==> config.mk <==
export PLATFORM = asap7
export DESIGN_NAME = alu_issue_ctrl
export DESIGN_NICKNAME = d
export VERILOG_FILES = /design/src/rtl/alu_issue_ctrl.sv
export SDC_FILE = /design/constraint.sdc
export NUM_CORES = 1
export LEC_CHECK = 0
export BUFFER_PORTS_ARGS = -buffer_cell BUFx2_ASAP7_75t_R
export CAP_MARGIN = 25
export CORE_MARGIN = 2
export CORE_UTILIZATION = 54
export CORNER = WC
export DETAILED_ROUTE_END_ITERATION = 16
export MAX_ROUTING_LAYER = M5
export PLACE_DENSITY = 0.8
export SYNTH_ARGS = -nofsm -noshare
export SYNTH_HDL_FRONTEND = slang
export SYNTH_SLANG_ARGS = --single-unit
==> constraint.sdc <==
# times in ps, capacitances in fF
create_clock -name iClk -period 650 [get_ports iClk]
set_clock_uncertainty 5 [all_clocks]
set_input_delay 65 -clock iClk [delete_from_list [all_inputs] [get_ports iClk]]
set_output_delay 65 -clock iClk [all_outputs]
set_load 2 [all_outputs]
==> src/rtl/alu_issue_ctrl.sv <==
// Issue/hazard controller in front of the ALU: load scoreboard, operand forwarding, branch stall/flush.
// Optional sticky scoreboard-consistency error output enabled by defining SCOREBOARD_CHECK_EN.
module alu_issue_ctrl #(
    parameter int unsigned cRegAddrWidth = 5,
    parameter int unsigned cMaxLoads     = 2
) (
    input  logic                     iClk,
    input  logic                     iRst,
    input  logic                     iDecValid,
    input  logic [cRegAddrWidth-1:0] iRs1Addr,
    input  logic [cRegAddrWidth-1:0] iRs2Addr,
    input  logic                     iRs1Used,
    input  logic                     iRs2Used,
    input  logic [cRegAddrWidth-1:0] iRdAddr,
    input  logic                     iRdWrite,
    input  logic                     iIsLoad,
    input  logic                     iIsBranch,
    input  logic                     iLoadDone,
    input  logic [cRegAddrWidth-1:0] iLoadDoneAddr,
    input  logic                     iBrResolved,
    input  logic                     iBrTaken,
    output logic                     oIssue,
    output logic                     oStall,
    output logic                     oFlush,
    output logic [1:0]               oFwdSel1,
    output logic [1:0]               oFwdSel2,
`ifdef SCOREBOARD_CHECK_EN
    output logic                     oScbErr,
`endif
    output logic [2:0]               oLoadCnt
);

    localparam int unsigned cNumRegs = 1 << cRegAddrWidth;
    localparam int unsigned cCntW    = 3;

    typedef enum logic [1:0] {
        ST_RUN    = 2'd0,
        ST_BRWAIT = 2'd1,
        ST_FLUSH  = 2'd2
    } state_t;

    state_t                   state_q;
    logic [cNumRegs-1:0]      pending_q, pending_d;
    logic [cCntW-1:0]         cnt_q, cnt_d;
    logic [cRegAddrWidth-1:0] last_rd_q, last_rd_d;
    logic                     last_wr_q, last_wr_d;
    logic                     last_ld_q, last_ld_d;

    logic       run_c;
    logic [2:0] src1_c, src2_c;
    logic       struct_haz_c;
    logic       issue_c;
    logic       ld_inc_c, ld_dec_c;

    // Returns {hazard, fwd_sel} for one source operand.
    function automatic logic [2:0] src_eval(
        input logic                     used,
        input logic [cRegAddrWidth-1:0] addr,
        input logic [cNumRegs-1:0]      pending,
        input logic                     ld_done,
        input logic [cRegAddrWidth-1:0] ld_done_addr,
        input logic                     last_wr,
        input logic                     last_ld,
        input logic [cRegAddrWidth-1:0] last_rd
    );
        logic       active;
        logic [2:0] res;
        res    = 3'b000;
        active = used && (addr != '0);
        if (active && pending[addr]) begin
            if (ld_done && (ld_done_addr == addr)) begin
                res = 3'b010;
            end else begin
                res = 3'b100;
            end
        end else if (active && last_wr && !last_ld && (last_rd == addr)) begin
            res = 3'b001;
        end
        return res;
    endfunction

    assign run_c  = (state_q == ST_RUN) && !iRst;
    assign src1_c = src_eval(iRs1Used, iRs1Addr, pending_q, iLoadDone, iLoadDoneAddr,
                             last_wr_q, last_ld_q, last_rd_q);
    assign src2_c = src_eval(iRs2Used, iRs2Addr, pending_q, iLoadDone, iLoadDoneAddr,
                             last_wr_q, last_ld_q, last_rd_q);

    // Load slot exhaustion (a same-cycle completion frees a slot) and WAW on a pending rd.
    assign struct_haz_c = iIsLoad &&
                          (((cnt_q == cCntW'(cMaxLoads)) && !iLoadDone) || pending_q[iRdAddr]);

    assign issue_c = iDecValid && run_c && !src1_c[2] && !src2_c[2] && !struct_haz_c;

    assign oIssue   = issue_c;
    assign oStall   = !iRst && ((iDecValid && !issue_c) || (state_q != ST_RUN));
    assign oFlush   = !iRst && (state_q == ST_FLUSH);
    assign oFwdSel1 = run_c ? src1_c[1:0] : 2'd0;
    assign oFwdSel2 = run_c ? src2_c[1:0] : 2'd0;
    assign oLoadCnt = cnt_q;

    assign ld_inc_c = issue_c && iIsLoad;
    assign ld_dec_c = iLoadDone && (cnt_q != '0);

    // Scoreboard, load count and last-issue next state.
    always_comb begin
        pending_d = pending_q;
        cnt_d     = cnt_q;
        last_rd_d = '0;
        last_wr_d = 1'b0;
        last_ld_d = 1'b0;

        if (iLoadDone) begin
            pending_d[iLoadDoneAddr] = 1'b0;
        end
        if (ld_inc_c && (iRdAddr != '0)) begin
            pending_d[iRdAddr] = 1'b1;
        end
        pending_d[0] = 1'b0;

        if (ld_inc_c && !ld_dec_c) begin
            cnt_d = cnt_q + cCntW'(1);
        end else if (!ld_inc_c && ld_dec_c) begin
            cnt_d = cnt_q - cCntW'(1);
        end

        if (issue_c) begin
            last_rd_d = iRdAddr;
            last_wr_d = iRdWrite;
            last_ld_d = iIsLoad;
        end
    end

    always_ff @(posedge iClk) begin
        if (iRst) begin
            state_q   <= ST_RUN;
            pending_q <= '0;
            cnt_q     <= '0;
            last_rd_q <= '0;
            last_wr_q <= 1'b0;
            last_ld_q <= 1'b0;
        end else begin
            pending_q <= pending_d;
            cnt_q     <= cnt_d;
            last_rd_q <= last_rd_d;
            last_wr_q <= last_wr_d;
            last_ld_q <= last_ld_d;
            case (state_q)
                ST_RUN: begin
                    if (issue_c && iIsBranch) begin
                        state_q <= ST_BRWAIT;
                    end
                end
                ST_BRWAIT: begin
                    if (iBrResolved) begin
                        state_q <= iBrTaken ? ST_FLUSH : ST_RUN;
                    end
                end
                ST_FLUSH: state_q <= ST_RUN;
                default:  state_q <= ST_RUN;
            endcase
        end
    end

`ifdef SCOREBOARD_CHECK_EN
    logic scb_err_q;
    logic scb_evt_c;

    assign scb_evt_c = (iLoadDone && (((iLoadDoneAddr != '0) && !pending_q[iLoadDoneAddr]) ||
                                      (cnt_q == '0))) ||
                       (iBrResolved && (state_q != ST_BRWAIT));

    // Sticky until reset.
    always_ff @(posedge iClk) begin
        if (iRst) begin
            scb_err_q <= 1'b0;
        end else if (scb_evt_c) begin
            scb_err_q <= 1'b1;
        end
    end

    assign oScbErr = scb_err_q;
`endif

endmodule

# ---- Yosys cells after proc, flatten, opt, wreduce, memory -nomap -nowiden
# Cells that the tools add are included.
dict set report totals {
  output_inout_bits 10
  ff_bits 44
  word_cells 104
  in_bits 31
}
dict set report op_classes {
  n_reduce_logical 50
  eq_ne 9
  muxes 26
  add_sub_neg 2
  magnitude_cmp 6
  bitwise_logic 4
}
# cell count
set ops {}
lappend ops {{$mux W32} 2}
lappend ops {{$and A32 B32 Y32} 1}
lappend ops {{$not A32 Y32} 1}
lappend ops {{$or A32 B32 Y32} 1}
lappend ops {{$logic_and A1 B1 Y1} 30}
lappend ops {{$lt A5 B6 Y1 const B} 4}
lappend ops {{$eq A5 B5 Y1} 4}
lappend ops {{$mux W3} 6}
lappend ops {{$bmux W1 S5} 3}
lappend ops {{$reduce_bool A5 Y1} 3}
lappend ops {{$demux W1 S5} 2}
lappend ops {{$ge A5 B1 Y1 const B} 2}
lappend ops {{$mux W2} 5}
lappend ops {{$logic_not A1 Y1} 9}
lappend ops {{$mux W1} 7}
lappend ops {{$pmux W2 S2} 1}
lappend ops {{$reduce_bool A2 Y1} 2}
lappend ops {{$add A3 B1 Y3 const B} 1}
lappend ops {{$eq A3 B2 Y1 const B} 1}
lappend ops {{$reduce_bool A3 Y1} 1}
lappend ops {{$sub A3 B1 Y3 const B} 1}
lappend ops {{$eq A2 B1 Y1 const B} 1}
lappend ops {{$eq A2 B2 Y1 const B} 1}
lappend ops {{$logic_not A2 Y1} 1}
lappend ops {{6 further kinds} 7}

# ---- Logic depth before layout (Yosys ltp)
# Gate-level depths: netlist of the first run.
dict set report depth {
  depth_word 16
  ltp_mapped 15
  ltp_nobuf 13
}

# ---- Worst setup path before layout of the first run
# OpenSTA, ideal clock, no wires.
dict set report synth_timing {
  kind {input-to-reg}
  start {in iRs1Addr[1]}
  end {reg cnt_q[2] (netlist: oLoadCnt[2])}
  setup_time_ps 27.7
  required_ps 617.3
  n_path_buf 2
  arrival_time_ps 642.8
  cell_stages 14
  slack_ps -25.6
  path_cell_list {BUFx3 > BUFx4f > AND3x1 > OR4x1 > OA211x2 > OA221x2 > AO22x2 > OR4x1 > INVx1 > FAx1 > OR4x1 > INVx1 > OA21x2 > OR2x2}
}
dict set report synth_between {
  elab_chain_cells 12
  word_cells_on_any_way 19
  classes_between {1 x eq/ne; 5 x mux; 13 x reduce/logical}
}
# element line_no
set synth_rtl {}
lappend synth_rtl {{start, declared} 10} ;# input logic [cRegAddrWidth-1:0] iRs1Addr,
lappend synth_rtl {{$bmux W1 S5, or another cell as far along} 70} ;# if (active && pending[addr]) begin
lappend synth_rtl {{$mux W1 (not written as such), or another cell as far along} 70}
lappend synth_rtl {{$logic_and A1 B1 Y1 or $mux W3 (tied branches)} {70, 71}}
lappend synth_rtl {{$mux W3 *} 70}
lappend synth_rtl {{$logic_not A1 Y1 *} 92} ;# assign issue_c = iDecValid && run_c && !src1_c[2] && !src2_c[2] && !struct_haz_c;
lappend synth_rtl {{$logic_and A1 B1 Y1 * (3 in series)} 92}
lappend synth_rtl {{$logic_and A1 B1 Y1 *} 101} ;# assign ld_inc_c = issue_c && iIsLoad;
lappend synth_rtl {{$logic_not A1 Y1} 122} ;# end else if (!ld_inc_c && ld_dec_c) begin
lappend synth_rtl {{$logic_and A1 B1 Y1} 122}
lappend synth_rtl {{$reduce_bool A2 Y1 (no source line)} --}
lappend synth_rtl {{end signal, assigned} 143} ;# cnt_q <= cnt_d;
lappend synth_rtl {{end, declared} 44} ;# logic [cCntW-1:0] cnt_q, cnt_d;
# Mark *: on every way between the ends. The rest lies on a longest branch, timed or not. The select of a mux whose other input is x is not followed.
# A chain may end at the register's enable or synchronous reset.

# ---- Final worst setup path of the first run
dict set report layout_timing {
  start {reg pending_q[3]}
  end {reg cnt_q[2] (netlist: oLoadCnt[2])}
}
dict set report layout_between {
  elab_chain_cells 12
  word_cells_on_any_way 24
  classes_between {9 x mux; 15 x reduce/logical}
}
# element line_no
set layout_rtl {}
lappend layout_rtl {{start, declared} 43} ;# logic [cNumRegs-1:0] pending_q, pending_d;
lappend layout_rtl {{start signal, assigned} 142} ;# pending_q <= pending_d;
lappend layout_rtl {{$bmux W1 S5} 70}
lappend layout_rtl {{$mux W1 (not written as such)} 70}
lappend layout_rtl {{$logic_and A1 B1 Y1} 70}
lappend layout_rtl {{$mux W3} 70}
lappend layout_rtl {{$logic_not A1 Y1} 92}
lappend layout_rtl {{$logic_and A1 B1 Y1 (2 in series)} 92}
lappend layout_rtl {{$logic_and A1 B1 Y1 *} 92}
lappend layout_rtl {{$logic_and A1 B1 Y1 *} 101}
lappend layout_rtl {{$logic_not A1 Y1} 122}
lappend layout_rtl {{$logic_and A1 B1 Y1} 122}
lappend layout_rtl {{$reduce_bool A2 Y1 (no source line)} --}
# Marked as above.

==> results of run 1 <==
==> cells by family after synthesis <==
logic type / after synthesis / synth area share
xor gates and xnor gates: 11 / 0.0336
adders and majority gates: 1 / 0.00389
and+or+nand+nor: 175 / 0.302
DFF: 43 / 0.239
buffers and inverters: 94 / 0.107
AOI/OAI and AO/OA: 150 / 0.315
==> sequential cells by signal, summed over array words and instances (netlist names) <==
signal	count
last_ld_q	1
oLoadCnt	3
pending_q	31
last_rd_q	5
state_q	2
last_wr_q	1
==> per-layer routing <==
layer / wire length [µm] / part of all wire
M3: 707 / 0.49
M7: 0 / 0
M4: 213 / 0.15
M5: 45 / 0.031
M6: 0 / 0
M2: 483 / 0.33
==> cell type report <==
class	instances	area [µm²]	share of cell area
clock buffer	8	1.08	0.0172
inverter	62	2.77	0.0441
multi-input combinational	337	34.3	0.546
sequential	43	12.5	0.200
tap	70	2.04	0.0325
timing repair buffer	127	10.1	0.160
==> worst max path at each step <==
stage                  endpoint  slack, ps  cells past startpoint
floorplan           oLoadCnt[2]        -15                     13
global placement    oLoadCnt[2]        -51                     15
detailed placement  oLoadCnt[2]        -55                     15
CTS                 oLoadCnt[2]        -27                     13
global route        oLoadCnt[2]        -48                     13
finish              oLoadCnt[2]        -34                     13
==> through the flow <==
stage	hold WS (ps)	utilization	cell area (µm²)	setup TNS, ps	instances
finish	6.91	0.680	62.8	-98.4	647
global route	0.000444	0.680	62.8	-207	647
CTS	5.73	0.678	62.6	-77.5	645
detailed placement	92.9	0.662	61.2	-80.9	633
global placement	92.6	0.662	61.2	-69.2	633
floorplan	71.0	-	52.5	-24.1	474
==> cells in the final DEF, fill, tap and decap left out, drive strengths merged, types with 3 or more instances in the layout <==
| cell | n |
|---|---|
| OAI21 | 3 |
| INV | 62 |
| NOR2 | 8 |
| AO32 | 4 |
| AOI21 | 31 |
| AO21 | 45 |
| BUF | 135 |
| OR2 | 3 |
| OR3 | 45 |
| AOI22 | 4 |
| AND4 | 7 |
| XOR2 | 3 |
| AND2 | 22 |
| OA21 | 14 |
| DFFHQN | 43 |
| XNOR2 | 8 |
| OA211 | 40 |
| AND3 | 22 |
| OR4 | 12 |
| OR5 | 5 |
| NAND2 | 49 |
| AO22 | 3 |
==> where the power goes <==
group	internal [µW]	total, µW	leakage [µW]	switching [µW]
Clock	24.5	44.6	0.0198	20.2
Sequential	66.5	69.2	0.109	2.63
Combinational	31.4	65.7	0.659	33.7
==> what timing repair did <==
item                                   4_1_cts  5_1_grt
endpoints found under the hold margin        1        1
setup buffers                                3        2
hold buffers                                 1        1
setup endpoints to repair                    6       23
gates resized for setup                      2        3
pin swaps                                    0        1
==> critical path, cell delays in order, from the launching register on <==
cell	delay [ps]
DFFHQNx1	118
NAND2x1	21
OA211x2	54
OR4x1	57
OA211x2	58
OA221x2	54
AO22x2	45
OR4x1	58
INVx1	23
FAx1	43
OR4x1	64
INVx1	15
OA21x2	30
OR2x2	25
==> results.md, run 1 <==
- Clock-pin transition on the worst setup and hold timing paths: between 60 and 70 ps
- Die Wd: between 10 and 15 µm
- Reg-to-Reg Start: pending_q[3]
- Critical path launch point: pending_q[3]
- Top cells by area, synth: DFFHQNx1, OA211x2, NAND2x1
- Max VDD drop: ~0.0015 V
- GR Util All Layers: 0.114
- Reg-to-Reg End: oLoadCnt[2]
- Period Utilization, post-route: 1.05
- N_diodes: 0
- Design Power: ~180 µW
- Least-Margin Pin Slew: 141 ps
- Hold Path Sink: state_q[1]
- Most common cell in the netlist: INVx1
- Final Hold Fails: 0
- Ys Warns: 1
- Io pins: slightly above 40
- CP Class: flip-flop to flip-flop
- Vias per Instance: 7.63
- Failing checks: negative setup slack
- First DRT Iteration DRCs: between 100 and 150
- Sequential element share of the synthesized area: 0.239
- Register bit count reported by yosys: between 40 and 50
- Final GP Congestion: between 0.6 and 0.7
- Core ar.: just over 90 µm²
- CTS Buf Count: 5
- Power per cell area: between 2000 and 3000 nW/µm²
- Largest net degree at the start of global routing: 36
- Min-delay worst type: input port to flip-flop
- Unique masters post-synth: 37
- Fill cells: approximately 500
- H-tree depth: 2
- Hold depth: 2
- Status: finished with violations
- Routed WL: between 1 and 1.5 mm
- Routed wire per std cell: approximately 2.2 µm
- Data required time of the worst path: slightly above 700 ps
- Placement Rows: 35
- Syn Inst Count: 474
- Largest area contributor in the netlist: DFFHQNx1
- Mapped cell area: 52.4 µm²
- GRT M4 Usage: 0.0284
- Initial Utilization: 0.568
- GRT overflow: 0
- Vias in the first global route: 4349
- Root buf cell: BUFx2
- Grt M3 use: 0.181
- CP Launch Type: flip-flop
- Clock sinks: 43
- M2 Use GR: 0.194
- Vias: 4936
- IO Port Bufs: 40
- Commonest cells post-synth: INVx1, NAND2x1, AO21x1, OR3x1, DFFHQNx1
- Max-cap violations: 0
- Pre-CTS WS: -54.7 ps
- Die area: about 190 µm²
- Syn Area/Cell: 0.111 µm²
- Leak: approximately 0.79 µW
- Fmax: 1460 MHz
- Layout Nets: 608
- Endpoints failing setup: 5
- R2r worst-path depth: 13
- CTS tree: built
- Slew headroom: 0.560
- Area Growth Syn to Fin: 19.8%
- Share of cells above drive strength 1: 0.404
- Main synth FF type: DFFHQNx1
- Syn nets: around 510
- Most used routing layer: M2
- DRC Markers: 0
- Detailed placement HPWL: roughly 1.2 mm
- Worst setup EP type: flip-flop
- Global-route wire length before repair: around 2.2 mm
- Crit path DAT: 751 ps
- R2r setup slk: -34 ps
- Max Buffers Root-to-Sink: 2
- Area share of the largest cell type after synthesis: 0.239
- Hold Startpoint: iBrResolved
- Critical path peak fanout: 4
- Worst-Skew Late Latency: around 83 ps
- Final ANT Viol Nets: 0
- Post-synth ARST share: 0
- Slew Viols, Final: 0
- Setup WS post-layout: -34.2 ps
- Fin crit period: 684 ps
- First-pass iteration count of the detailed router: 3
- RSZ-0062 raised after global routing: true
- Chip height: 13.9 µm
(Power assumes the default switching activity.)
==> run 2: changes to the inputs <==
--- a/config.mk
+++ b/config.mk
@@ -13,6 +13,7 @@
 export DETAILED_ROUTE_END_ITERATION = 16
 export MAX_ROUTING_LAYER = M5
 export PLACE_DENSITY = 0.8
+export REMOVE_ABC_BUFFERS = 1
 export SYNTH_ARGS = -nofsm -noshare
 export SYNTH_HDL_FRONTEND = slang
 export SYNTH_SLANG_ARGS = --single-unit
==> results.md, run 2 (synthesis results as in run 1) <==
- Min-delay worst type: input port to flip-flop
- Critical path launch point: pending_q[3]
- Worst Setup EP: oStall
- Power per cell area: ~2900 nW/µm²
- Commonest cells after routing, fill and taps aside: BUFx2, INVx1, NAND2x1, OR3x1, AO21x1
- Final ANT Viol Nets: 0
- Chip height: between 10 and 15 µm
- Slew Viols, Final: 0
- Detailed placement HPWL: 1.15 mm
- Max-cap violations: 0
- Status: finished with violations
- Top reg by flops: pending_q
- N_diodes: 0
- Vias in the first global route: about 4400
- GRT overflow: 0
- Crit path DAT: between 600 and 700 ps
- Failing checks: negative setup slack
- CTS Buf Count: 5
- Critical path peak fanout: 4
- Final Hold Fails: 0
- GR Util All Layers: 0.114
- Area Growth Syn to Fin: 21.9%
- Most common cell after layout, fill and taps aside: BUFx2
- R2r worst-path depth: 13
- Setup WS post-layout: -48.5 ps
- Data required time of the worst path: 580 ps
- Vias per Instance: 7.47
- Share of cells above drive strength 1: 0.417
- Core ar.: approximately 92 µm²
- Max FFs per register: 31
- First DRT Iteration DRCs: 91
- DRC Markers: 0
- Leak: between 0.8 and 0.9 µW
- Layout Nets: between 600 and 700
- Max Buffers Root-to-Sink: 2
- Root buf cell: BUFx2
- Die Wd: roughly 14 µm
- IO Port Bufs: 40
- Routed WL: around 1.4 mm
- Global-route wire length before repair: about 2.2 mm
- R2r setup slk: -34 ps
- Period Utilization, post-route: 1.07
- Pre-CTS WS: -70.8 ps
- CP Launch Type: flip-flop
- First-pass iteration count of the detailed router: 4
- Reg-to-Reg End: oLoadCnt[2]
- H-tree depth: 2
- CP Class: flip-flop to primary output
- Max VDD drop: 0.00145 V
- Reg-to-Reg Start: pending_q[3]
- DP Area: 62.0 µm²
- Clock sinks: between 40 and 50
- Final GP Congestion: ~0.73
- Placement Rows: 35
- Die area: 192 µm²
- Fill cells: 493
- Worst-Skew Late Latency: roughly 86 ps
- Fin crit period: roughly 700 ps
- Endpoints failing setup: 4
- Worst setup EP type: primary output
- Vias: between 4000 and 5000
- Hold Startpoint: iBrTaken
- Slew headroom: 0.253
- CTS tree: built
- Initial Utilization: 0.568
- Fmax: 1430 MHz
- RSZ-0062 raised after global routing: true
- Least-Margin Pin Slew: ~240 ps
- Clock-pin transition on the worst setup and hold timing paths: ~67 ps
- Fin area: about 64 µm²
- Routed wire per std cell: between 2 and 2.5 µm
- Largest net degree at the start of global routing: 36
- Io pins: ~40
[run 2: cell types whose count changed in the layout (fill, tap and decap cells not counted)]
cell / change
BUFx2: +9
BUFx5: -1
BUFx6f: +4
BUFx3: -1
NOR2x2: +1
NOR2x1: -1
[run 2: layout make-up]
cell class / count / area (µm²) / area share
clock buffers: 8 / 1.08 / 0.0169
repair buffers: 138 / 11.1 / 0.174
inverters: 62 / 2.77 / 0.0434
flip-flops and latches: 43 / 12.5 / 0.196
well taps: 70 / 2.04 / 0.0319
multi-input cells: 337 / 34.4 / 0.538
[run 2: per-layer routing]
layer / up-vias / GRT usage / wire length, µm
M1: 1891 / - / -
M7: - / - / 0
M3: 418 / 0.178 / 683
M6: 0 / - / 0
M5: 0 / 0.0160 / 28
M4: 32 / 0.0195 / 204
M2: 2573 / 0.209 / 507
[run 2: worst min-delay path by stage]
stage,endpoint,slack (ps),cells after the start
CTS,state_q[1],6,2
floorplan,pending_q[10],51,1
finish,state_q[1],3,2
global route,state_q[1],0.6,2
detailed placement,pending_q[4],93,2
global placement,pending_q[4],92,2
[run 2: worst max-delay path, stage by stage, from the launching register on]
cell and delay (ps):
DFFHQNx1 116, NAND2x1 21, OA211x2 54, OR4x1 57, OA211x2 55, OA221x2 52
AO22x2 43, BUFx3 31, NOR2x2 16, OA211x2 40, NOR2x1 15, BUFx3 42
[run 2: through the flow]
| step | TNS (ps) | utilization | total power (µW) | hold WS, ps | cells |
|---|---|---|---|---|---|
| floorplan | -26.8 | - | 111 | 51.3 | 442 |
| global placement | -85.7 | 0.671 | 136 | 92.5 | 643 |
| detailed placement | -106 | 0.671 | 137 | 92.8 | 643 |
| CTS | -108 | 0.686 | 181 | 5.60 | 655 |
| global route | -214 | 0.692 | 188 | 0.633 | 658 |
| finish | -114 | 0.692 | 184 | 3.06 | 658 |
[run 2: timing repair]
action,4_1_cts,5_1_grt
hold buffers,1,0
resized for setup,2,9
setup endpoints to repair,5,6
setup buffers,3,3
endpoints found under the hold margin,1,0
pin swaps,6,3
[run 2: power by group]
part           switching [µW]  internal, µW  leakage, µW
combinational            35.1          33.6        0.683
sequential               1.83          66.5        0.109
clock                    21.4          24.5       0.0198
total                    58.4           125        0.812
==> run 3: changes to the inputs <==
--- a/config.mk
+++ b/config.mk
@@ -7,8 +7,10 @@
 export LEC_CHECK = 0
 export BUFFER_PORTS_ARGS = -buffer_cell BUFx2_ASAP7_75t_R
 export CAP_MARGIN = 25
+export CELL_PAD_IN_SITES_DETAIL_PLACEMENT = 1
+export CELL_PAD_IN_SITES_GLOBAL_PLACEMENT = 2
 export CORE_MARGIN = 2
-export CORE_UTILIZATION = 54
+export CORE_UTILIZATION = 34
 export CORNER = WC
 export DETAILED_ROUTE_END_ITERATION = 16
 export MAX_ROUTING_LAYER = M5
==> results.md, run 3 (synthesis results as in run 1) <==
- Max VDD drop: roughly 0.00073 V
- Slew Viols, Final: 0
- Layout Nets: 630
- H-tree depth: 2
- Largest net degree at the start of global routing: 36
- CP Launch Type: flip-flop
- Die Wd: between 15 and 20 µm
- Root buf cell: BUFx4
- Vias in the first global route: approximately 4600
- Status: finished with violations
- Detailed placement HPWL: about 1.4 mm
- CP Class: flip-flop to primary output
- Area Growth Syn to Fin: 24.7%
- Register area: about 13 µm²
- Routed wire per std cell: roughly 2.5 µm
- Cell Chain, Critical Path: NAND2x1, OA211x2, OR4x1, OA211x2, OA221x2, AO22x2, BUFx6f, NOR2x2, OA211x2, NOR2x1, BUFx3
- Io pins: between 40 and 50
- Routed WL: around 1.7 mm
- Share of cells above drive strength 1: 0.429
- Placement Rows: between 40 and 50
- Final GP Congestion: 0.680
- Final ANT Viol Nets: 0
- Critical path launch point: pending_q[3]
- Vias per Instance: a little over 7
- Max FFs per register: 31
- Initial Utilization: 0.350
- Core ar.: between 100 and 150 µm²
- Final core occ: 0.437
- Clock sinks: 43
- CP delay by family, top: compound AO/OA/AOI/OAI gates
- Slew headroom: 0.423
- Fmax: 1430 MHz
- IO Port Bufs: 40
- Global-route wire length before repair: ~2.5 mm
- Reg-to-Reg Start: pending_q[3]
- Least-Margin Pin Slew: around 180 ps
- Setup WS post-layout: -49.4 ps
- Footprint of the multi-input gates: between 30 and 40 µm²
- Reg-to-Reg End: oLoadCnt[2]
- GR Util All Layers: 0.0973
- Most used cell, CP: OA211x2
- Worst path slowest cell: DFFHQNx1
- Die area: 270 µm²
- Commonest cells after routing, fill and taps aside: BUFx2, INVx1, NAND2x1, OR3x1, AO21x1
- Period Utilization, post-route: 1.08
- CTS Buf Count: 5
- Crit path DAT: around 630 ps
- Endpoints failing setup: 37
- Min-delay worst type: input port to flip-flop
- Power per cell area: approximately 2800 nW/µm²
- Final Hold Fails: 0
- Critical path peak fanout: 4
- Max Buffers Root-to-Sink: 2
- Fin crit period: between 600 and 700 ps
- Hold Path Sink: state_q[1]
- Worst-Skew Late Latency: 87 ps
- Hold depth: 2
- DRC Markers: 0
- Data required time of the worst path: 580 ps
- Hold_ws: between 7 and 8 ps
- Sum of buffers and inverters on the critical path: 2
- Hold Startpoint: iBrTaken
- R2r worst-path depth: 13
- CTS tree: built
- Top reg by flops: pending_q
- Max-cap violations: 0
- Chip height: 16.4 µm
- GRT overflow: 0
- N_diodes: 0
- Fill cells: between 1000 and 1500
- Most common cell after layout, fill and taps aside: BUFx2
- Worst setup EP type: primary output
- Vias: 4972
- Leak: slightly above 0.8 µW
- Max incr delay on CP: roughly 110 ps
- First-pass iteration count of the detailed router: 4
- Failing checks: negative setup slack
- Clock-pin transition on the worst setup and hold timing paths: around 41 ps
- RSZ-0062 raised after global routing: true
- R2r setup slk: -45 ps
- First DRT Iteration DRCs: ~120
run 3: changes by cell type in the layout (fill, tap and decap cells not counted), sizes merged:
cell	change
INV	+1
BUF	+10
run 3: area by class of cell:
cell class	count	area share
inverters	62	0.0426
clock inverters	1	0.00111
multi-input cells	337	0.526
clock buffers	7	0.0127
repair buffers	149	0.185
flip-flops and latches	43	0.192
well taps	90	0.0401
run 3: worst register-to-register path, stage delays in order, from the launching register on:
cell and delay, ps:
DFFHQNx1 115, NAND2x1 24, OA211x2 56, OR4x1 58, OA211x2 56, OA221x2 55
AO22x2 45, OR4x1 64, INVx1 24, FAx1 43, OR4x1 66, INVx1 16
OA21x2 30, OR2x2 25
run 3: per-layer routing:
metal / routed length (µm) / share of wire / GRT usage
M6: 0 / 0 / -
M5: 15 / 0.0088 / 0.00852
M2: 723 / 0.42 / 0.185
M4: 167 / 0.098 / 0.0203
M7: 0 / 0 / -
M3: 804 / 0.47 / 0.147
run 3: how the worst max path moves through the flow:
stage | endpoint | cells after the start
floorplan | oLoadCnt[2] | 13
global placement | oLoadCnt[2] | 14
CTS | oStall | 11
detailed placement | oLoadCnt[2] | 14
finish | oStall | 11
global route | oStall | 11
run 3: where the power goes:
group | internal [µW] | switching (µW) | leakage [µW]
combinational | 35.0 | 36.5 | 0.705
clock | 18.6 | 21.5 | 0.0154
sequential | 66.5 | 1.90 | 0.109
total | 120 | 59.8 | 0.830
run 3: stage by stage:
stage          TNS (ps)  worst slack, ps  power [µW]  area, µm²  cells
3_5_place_dp       -935             -103         139       63.1    669
5_1_grt           -1873            -67.8         186       65.4    689
3_3_place_gp       -456            -92.6         138       63.1    669
2_1_floorplan     -26.8            -26.8         111       49.6    442
6_report          -1210            -49.4         181       65.4    689
4_1_cts            -132            -41.9         179       64.5    682
run 3: repair_timing:
item | in CTS | in global routing
endpoints found under the hold margin | 1 | 0
hold buffers | 1 | 0
setup buffers | 4 | 6
resized for setup | 6 | 14
endpoints found under the setup margin | 5 | 37
pin swaps | 8 | 12
gates cloned | 0 | 2
